## src/rtl/polyphase_input_demux.sv

```systemverilog
// polyphase_input_demux: 1:PHASES serial-to-parallel splitter at the filter input.
// Each accepted signed sample fills one lane. The last sample of a group is
// registered together with the earlier lanes into out_data.
// Optional feature macro: SYNC_IN_EN. It adds sync_in realignment and the
// resync_drop pulse. When the macro is undefined, sync_in is ignored.
//
// Handshake semantics, which apply to both ports: a transfer happens on a rising
// clk edge where valid and ready are both 1. While valid is 1 and ready is 0,
// the producer holds valid and its data stable. ready may depend
// combinationally on the consumer's own state and on the downstream ready.
// in_ready never depends on in_valid.
module polyphase_input_demux #(
    parameter int WIDTH  = 11,
    parameter int PHASES = 3,
    parameter int CNT_W  = 16
) (
    input  logic                    clk,
    input  logic                    reset,
    input  logic                    in_valid,
    output logic                    in_ready,
    input  logic [WIDTH-1:0]        in_data,
    output logic                    out_valid,
    input  logic                    out_ready,
    output logic [PHASES*WIDTH-1:0] out_data,
    output logic                    out_phase0_first,
    output logic [CNT_W-1:0]        group_cnt,
    input  logic                    sync_in
`ifdef SYNC_IN_EN
    ,
    output logic                    resync_drop
`endif
);

    localparam int PH_W = (PHASES > 2) ? $clog2(PHASES) : 1;
    localparam logic [PH_W-1:0] LAST_PHASE = PH_W'(PHASES - 1);

    logic [PH_W-1:0]          phase;
    logic [WIDTH-1:0]         lane [PHASES-1];
    logic                     first_flag;
    logic [PHASES*WIDTH-1:0]  next_group;
    logic                     accept;
    logic                     out_hs;
    logic                     do_sync;
    logic                     load;

`ifdef SYNC_IN_EN
    assign do_sync = accept & sync_in;
`else
    logic unused_sync;
    assign unused_sync = sync_in;
    assign do_sync     = 1'b0;
`endif

    // The last lane can only be loaded when the output register is free or draining this cycle.
    assign in_ready = reset & ((phase != LAST_PHASE) | ~out_valid | out_ready);
    assign accept   = in_valid & in_ready;
    assign out_hs   = out_valid & out_ready;
    assign load     = accept & ~do_sync & (phase == LAST_PHASE);

    // Assemble the parallel word: stored lanes below, the incoming sample in the top lane.
    always_comb begin
        next_group = '0;
        for (int k = 0; k < PHASES - 1; k++) begin
            next_group[k*WIDTH +: WIDTH] = lane[k];
        end
        next_group[(PHASES-1)*WIDTH +: WIDTH] = in_data;
    end

    // Phase counter, assembly lanes, output register and group counter.
    always_ff @(posedge clk or negedge reset) begin
        if (!reset) begin
            phase            <= '0;
            first_flag       <= 1'b1;
            out_valid        <= 1'b0;
            out_data         <= '0;
            out_phase0_first <= 1'b0;
            group_cnt        <= '0;
            for (int k = 0; k < PHASES - 1; k++) begin
                lane[k] <= '0;
            end
        end else begin
            if (out_hs) begin
                group_cnt <= group_cnt + 1'b1;
            end

            // A new group takes priority over clearing valid, so back-to-back groups have no bubble.
            if (load) begin
                out_valid        <= 1'b1;
                out_data         <= next_group;
                out_phase0_first <= first_flag;
                first_flag       <= 1'b0;
            end else if (out_hs) begin
                out_valid <= 1'b0;
            end

            if (do_sync) begin
                // Realign: this sample becomes lane 0 of a fresh group.
                lane[0]    <= in_data;
                phase      <= PH_W'(1);
                first_flag <= 1'b1;
            end else if (accept) begin
                if (phase == LAST_PHASE) begin
                    phase <= '0;
                end else begin
                    for (int k = 0; k < PHASES - 1; k++) begin
                        if (phase == PH_W'(k)) begin
                            lane[k] <= in_data;
                        end
                    end
                    phase <= phase + 1'b1;
                end
            end
        end
    end

`ifdef SYNC_IN_EN
    // One-cycle pulse when a sync throws away a partially filled group.
    always_ff @(posedge clk or negedge reset) begin
        if (!reset) begin
            resync_drop <= 1'b0;
        end else begin
            resync_drop <= do_sync & (phase != '0);
        end
    end
`endif

endmodule

```

## config.mk

```make
export PLATFORM = ihp-sg13g2
export DESIGN_NAME = polyphase_input_demux
export DESIGN_NICKNAME = d
export VERILOG_FILES = /design/src/rtl/polyphase_input_demux.sv
export SDC_FILE = /design/constraint.sdc
export NUM_CORES = 1
export LEC_CHECK = 0
export BUFFER_PORTS_ARGS = -buffer_cell sg13g2_buf_2
export CAP_MARGIN = 5
export CORE_MARGIN = 22
export CORE_UTILIZATION = 45
export DETAILED_ROUTE_END_ITERATION = 16
export GPL_TIMING_DRIVEN = 0
export PLACE_DENSITY_LB_ADDON = 0.15
export SLEW_MARGIN = 10
export SYNTH_ARGS = -nofsm -noshare
export SYNTH_HDL_FRONTEND = slang
export SYNTH_SLANG_ARGS = --single-unit
```

## constraint.sdc

```tcl
create_clock -name clk -period 1.6 [get_ports clk]
set_input_delay 0.08 -clock clk [delete_from_list [all_inputs] [get_ports clk]]
set_output_delay 0.08 -clock clk [all_outputs]
set_load 0.05 [all_outputs]
```

==> run metrics, run 1 <==
outcome complete, but fails checks; failing checks max-fanout violations; register bit total from synthesis 76; Die Area 0.02353 mm2; Root Buffer buf_4; TritonCTS buffer count 17; Final TNS setup 0 ps; Mapped Area about 0.0054 mm2; H-tree levels 4; CP startpoint out_valid; Core Box Area ~0.012 mm2; Final ANT Viol Nets 0; Reg2Reg Launch Point out_valid; Max clock buf depth 2; initial core utilization 0.4670; setup ws final approximately 130 ps; area leader, netlist dfrbpq_1; cell count after synthesis 194; vias per inst 5.775; Leakage 345.1 nW; Ports between 60 and 70; die height 153.4 um; top cell type's share of synthesized area 0.6914; RSZ-0062 raised after global routing false; final wirelength roughly 9400 um; Worst-Skew Late Latency 330 ps; endpoints failing setup 0; most frequent cells in the layout 76 x dfrbpq_1, 69 x buf_2, 55 x mux2_1; Well Taps 0; TritonRoute pass-1 iters 4; Maximum Capacitance Violations 0; Worst setup EP type flip-flop; IO buf count 66; total track usage 0.05742; Final Hold Fails 0; global-route wire length before repair 14420 um; initial antenna violation count 0; Tcrit/Tclk final 0.9202; DRT Metal2 WL ~5000 um; routed wl Metal3 4476 um; placed cells ~280; fraction of layout cells with a size suffix above 1 0.2857; crit path DAT 1690 ps; Setup crit start kind flip-flop; Place WS -272.5 ps; clock sink total 76; gr ovfl total 0; final cell count without fillers between 300 and 400; row count 28; Final Max Tran Viols 0; Area contributors post-synth dfrbpq_1 69%, mux2_1 19%, xnor2_1 3.5%, nand2_1 1.5%, nand4_1 1.2%; most common cell after layout, fill and taps aside dfrbpq_1; Crit Path Class flip-flop to flip-flop; Req. time, crit path around 1800 ps; postcts setup bufs 0; number of diodes 0; largest net degree at the start of global routing 17; fin crit period approximately 1500 ps; Hold WC Path Type input pin to async pin; CTS tree done; WL Metal4 approximately 39 um; Max-slew headroom 0.8623; vias in the first global route approximately 2000; max-fanout violation count 1; worst slew pin tran between 300 and 400 ps; f_max roughly 0.68 GHz; drt wl/cell 29.83 um; DRT iter0 DRCs about 110; Synthesis Warnings 1; total power around 0.0068 W; synthesized area per cell 27.76 um2; CP max FO 8; placed cell areas about 0.006 mm2; Pwr per Cell Area ~1000 mW/mm2; Yosys cell types 19; Fillers between 500 and 600; die width roughly 150 um; Fin Clk Skew 2.051 ps; Worst VDD drop around 7.2 mV; GP Congestion about 0.55; Reg clk slew, reported paths 30 ps; HPWL Detailed ~7000 um; Area Growth Syn to Fin 25.91%; Net Count, Synth 210; Final nets 329; Seq/Total Area, Yosys 0.6914; Residual DRC 0; vias ~1800; final instance area a little under 0.007 mm2
-- metrics by stage --
stage                     hold WS [ps]    util
after floorplan                  177.0       -
after global placement           270.2  0.5189
after detailed placement         263.8  0.5321
after CTS                        5.799  0.5850
after global routing             226.5  0.5879
final                            205.2  0.5879
-- cell usage after synthesis --
cell type  number
nor3_1          3
buf_1           5
nand2b_1        2
nand2_1        11
buf_2           1
nor2_1          2
dfrbpq_1       76
mux2_1         55
and4_1          1
nand3_1         5
nor2b_1         2
nor4_2          2
nand4_1         6
a21o_1          2
o21ai_1         1
xnor2_1        13
a21oi_1         1
xor2_1          3
inv_1           3
-- power breakdown --
part           internal (W)  switching [W]
logic              0.000651        0.00102
clock network      0.000760       0.000474
registers           0.00359       0.000261
-- path summary, 6_finish.rpt --
kind / end / slack (ps) / cells past startpoint
max reg2reg: out_data[6] / 130 / 7
max: out_data[6] / 130 / 7
min reg2reg: out_phase0_first / 270 / 1
min: out_phase0_first / 210 / 3
min in group clk: out_phase0_first / 270 / 1
max in group asynchronous: out_data[14] / 980 / 4
-- critical path: stages (launching register included) --
cell and delay, ps:
dfrbpq_1 240, nand2b_1 100, nand4_1 70, buf_2 120, buf_1 220, buf_1 160
buf_1 230, mux2_1 210
-- routing by layer --
| layer | global-route usage | vias up | part of all wire |
|---|---|---|---|
| Metal5 | 0 | - | 0 |
| Metal4 | 0 | 0 | 0.0041 |
| Metal3 | 0.09751 | 8 | 0.48 |
| Metal2 | 0.1364 | 828 | 0.52 |
| Metal1 | - | 983 | - |
-- state kept, by name, indices dropped and copies added (netlist names) --
register	flops
group_cnt	16
out_data	33
lane	22
out_phase0_first	1
phase	2
first_flag	1
out_valid	1
-- final cells by class --
type / count / area [um2] / area share
Inverter: 3 / 16.33 / 0.002408
Timing Repair Buffer: 100 / 967.1 / 0.1426
Buffer: 6 / 45.36 / 0.006690
Multi-Input combinational cell: 109 / 1615 / 0.2382
Clock buffer: 17 / 391.9 / 0.05780
Clock inverter: 4 / 21.77 / 0.003211
Sequential cell: 76 / 3723 / 0.5491
-- logic make-up after synthesis --
kind of cell	share of synthesized area
compound gates	0.008086
buf+inv	0.01146
simple gates	0.06065
xor+xnor	0.04313
mux	0.1853
flops	0.6914
-- timing repair --
item                                    CTS  global route
endpoints found under the hold margin    36             1
hold buffers                             12             1
resized for setup                         0             4
endpoints found under the setup margin    0            30
Power figures use the tool's default switching activity.
==> run 2: changes to the inputs <==
--- a/config.mk
+++ b/config.mk
@@ -9,6 +9,7 @@
 export CAP_MARGIN = 5
 export CORE_MARGIN = 22
 export CORE_UTILIZATION = 45
+export CTS_BUF_LIST = sg13g2_buf_4
 export DETAILED_ROUTE_END_ITERATION = 16
 export GPL_TIMING_DRIVEN = 0
 export PLACE_DENSITY_LB_ADDON = 0.15
==> run 2 against run 1 <==
Compared with the run above:
- the run still ends with max-fanout violations unresolved
- critical path depth increased by 2
- fmax decreased by 2.0%
- highest routed layer unchanged
- non-clock buffer count decreased by 1
- global-route usage decreased by 0.059 points
- design area decreased by 2.4%
- critical path type is now input pin to flip-flop
==> run metrics, run 2 (synthesis results as in run 1) <==
Crit Path Class input pin to flip-flop (was flip-flop to flip-flop); final instance area 0.006619 mm2 (was 0.006780 mm2); Well Taps 0 (unchanged); clock sink total 76 (unchanged); die height 153.4 um (unchanged); final wirelength 9425 um (was 9398 um); placed cell areas 0.006136 mm2 (unchanged); GP Congestion 0.5465 (unchanged); worst hold slack 61.10 ps (was 205.2 ps); Hold WC Path Type input pin to flip-flop (was input pin to async pin); TritonCTS buffer count 17 (unchanged); Root Buffer buf_4 (unchanged); Pwr per Cell Area 954.5 mW/mm2 (was 996.6 mW/mm2); Final nets 328 (was 329); Core Box Area 0.01153 mm2 (unchanged); crit path DAT 1670 ps (was 1690 ps); outcome complete, but fails checks (unchanged); Setup crit start kind input pin (was flip-flop); max-fanout violation count 1 (unchanged); Largest Register out_data (unchanged); top flop regs out_data (33), lane (22), group_cnt (16) (unchanged); Worst-Skew Late Latency 290 ps (was 330 ps); cell mode on critical path buf_1 (unchanged); Final TNS setup 0 ps (unchanged); row count 28 (unchanged); initial antenna violation count 0 (unchanged); Clk pwr share 0.127 (was 0.183); Max-slew headroom 0.8578 (was 0.8623); Maximum Capacitance Violations 0 (unchanged); global-route wire length before repair 14270 um (was 14420 um); Critical-path top delay cell dlygate4sd3_1 (was dfrbpq_1); vias in the first global route 2012 (was 2036); endpoints failing setup 0 (unchanged); Req. time, crit path 1770 ps (was 1820 ps); Die Area 0.02353 mm2 (unchanged); Reg clk slew, reported paths 40 ps (was 30 ps); Area Growth Syn to Fin 22.91% (was 25.91%); H-tree levels 4 (unchanged); Fin Clk Skew 5.155 ps (was 2.051 ps); Leakage 348.9 nW (was 345.1 nW); most common cell after layout, fill and taps aside dfrbpq_1 (unchanged); TritonRoute pass-1 iters 4 (unchanged); Sw Pwr 0.001690 W (was 0.001756 W); CP max FO 8 (unchanged); IO buf count 66 (unchanged); internal power 0.004627 W (was 0.005001 W); failing checks max-fanout violations (unchanged); Reg power frac 0.609 (was 0.570); Max clock buf depth 2 (unchanged); max reg flops 33 (unchanged); Final Max Tran Viols 0 (unchanged); gr ovfl total 0 (unchanged); vias per inst 5.777 (was 5.775); Fillers 604 (was 588); HPWL Detailed 7094 um (unchanged); Tcrit/Tclk final 0.9389 (was 0.9202); drt wl/cell 30.02 um (was 29.83 um); Worst setup EP type flip-flop (unchanged); slowest stage delay, CP 360 ps (was 240 ps); top cell family by delay on the critical path buffers and inverters (unchanged); total power 0.006318 W (was 0.006757 W); f_max 0.6657 GHz (was 0.6792 GHz); postcts setup bufs 0 (unchanged); Final ANT Viol Nets 0 (unchanged); Residual DRC 0 (unchanged); combinational power share 0.264 (was 0.247); die width 153.4 um (unchanged); Final Hold Fails 0 (unchanged); CP bufs+invs 6 (was 4); worst slew pin tran 356.7 ps (was 345.2 ps); number of diodes 0 (unchanged); RSZ-0062 raised after global routing false (unchanged); Net Sw Frac 0.2675 (was 0.2598); Worst VDD drop 7.270 mV (was 7.246 mV); largest net degree at the start of global routing 17 (unchanged); vias 1814 (was 1819); cell-by-cell listing of the critical path dlygate4sd3_1 > buf_2 > nand2b_1 > nand4_1 > buf_2 > buf_1 > buf_1 > buf_1 > mux2_1 (was nand2b_1 > nand4_1 > buf_2 > buf_1 > buf_1 > buf_1 > mux2_1); CTS tree done (unchanged); total track usage 0.05683 (was 0.05742); fraction of layout cells with a size suffix above 1 0.2866 (was 0.2857); initial core utilization 0.4670 (unchanged); most frequent cells in the layout 76 x dfrbpq_1, 69 x buf_2, 55 x mux2_1 (unchanged); Ports 68 (unchanged); DRT iter0 DRCs 106 (was 108); fin crit period 1502 ps (was 1472 ps)
run 2: changes by cell type in the layout (fill, tap and decap cells not counted), sizes merged:
cell         before  now
dlygate4sd3      13   12
run 2: layer usage:
layer / share of wire / wire, um / global-route usage
Metal5: 0 / 0 / 0
Metal4: 0.0038 / 36 / 0
Metal3: 0.48 / 4504 / 0.09736
Metal2: 0.52 / 4884 / 0.1339
run 2: final timing paths:
path | to | start | slack (ps) | cells after the start
hold reg to reg | out_phase0_first | first_flag | 270 | 1
max in group asynchronous | lane[3] | reset | 940 | 4
setup / recovery | out_data[6] | out_ready | 100 | 9
setup reg to reg | out_data[6] | out_valid | 110 | 7
hold / removal | phase[1] | in_valid | 60 | 3
min in group asynchronous | out_phase0_first | reset | 260 | 3
run 2: metrics by stage:
| step | util | setup slack [ps] | std cells |
|---|---|---|---|
| 2_1_floorplan | - | 260.9 | 194 |
| 3_3_place_gp | 0.5189 | -592.1 | 260 |
| 3_5_place_dp | 0.5321 | -272.5 | 281 |
| 4_1_cts | 0.5681 | 4.992 | 311 |
| 5_1_grt | 0.5739 | 4.187 | 314 |
| 6_report | 0.5739 | 97.72 | 314 |
run 2: power groups by stage:
stage / combinational [W] / sequential [W] / clock, W
floorplan: 0.000457 / 0.00454 / 0
global placement: 0.00165 / 0.00387 / 0
detailed placement: 0.00168 / 0.00387 / 0
CTS: 0.00170 / 0.00385 / 0.000826
global route: 0.00176 / 0.00391 / 0.000896
finish: 0.00167 / 0.00384 / 0.000805
run 2: cell type report:
type	instances	area [um2]	area share
flip-flops and latches	76	3723	0.5625
multi-input cells	109	1615	0.2440
repair buffers	99	950.7	0.1436
clock buffers	17	246.8	0.03728
plain buffers	6	45.36	0.006853
clock inverters	4	21.77	0.003289
inverters	3	16.33	0.002467
run 2: repair_timing:
action,CTS,global route
hold buffers,9,3
hold endpoints to repair,24,6
endpoints found under the setup margin,0,31
resized for setup,0,4
run 2: tightest hold or removal path, cell delays in order:
cell	delay (ps)
buf_2	70
nand2_1	30
a21o_1	100
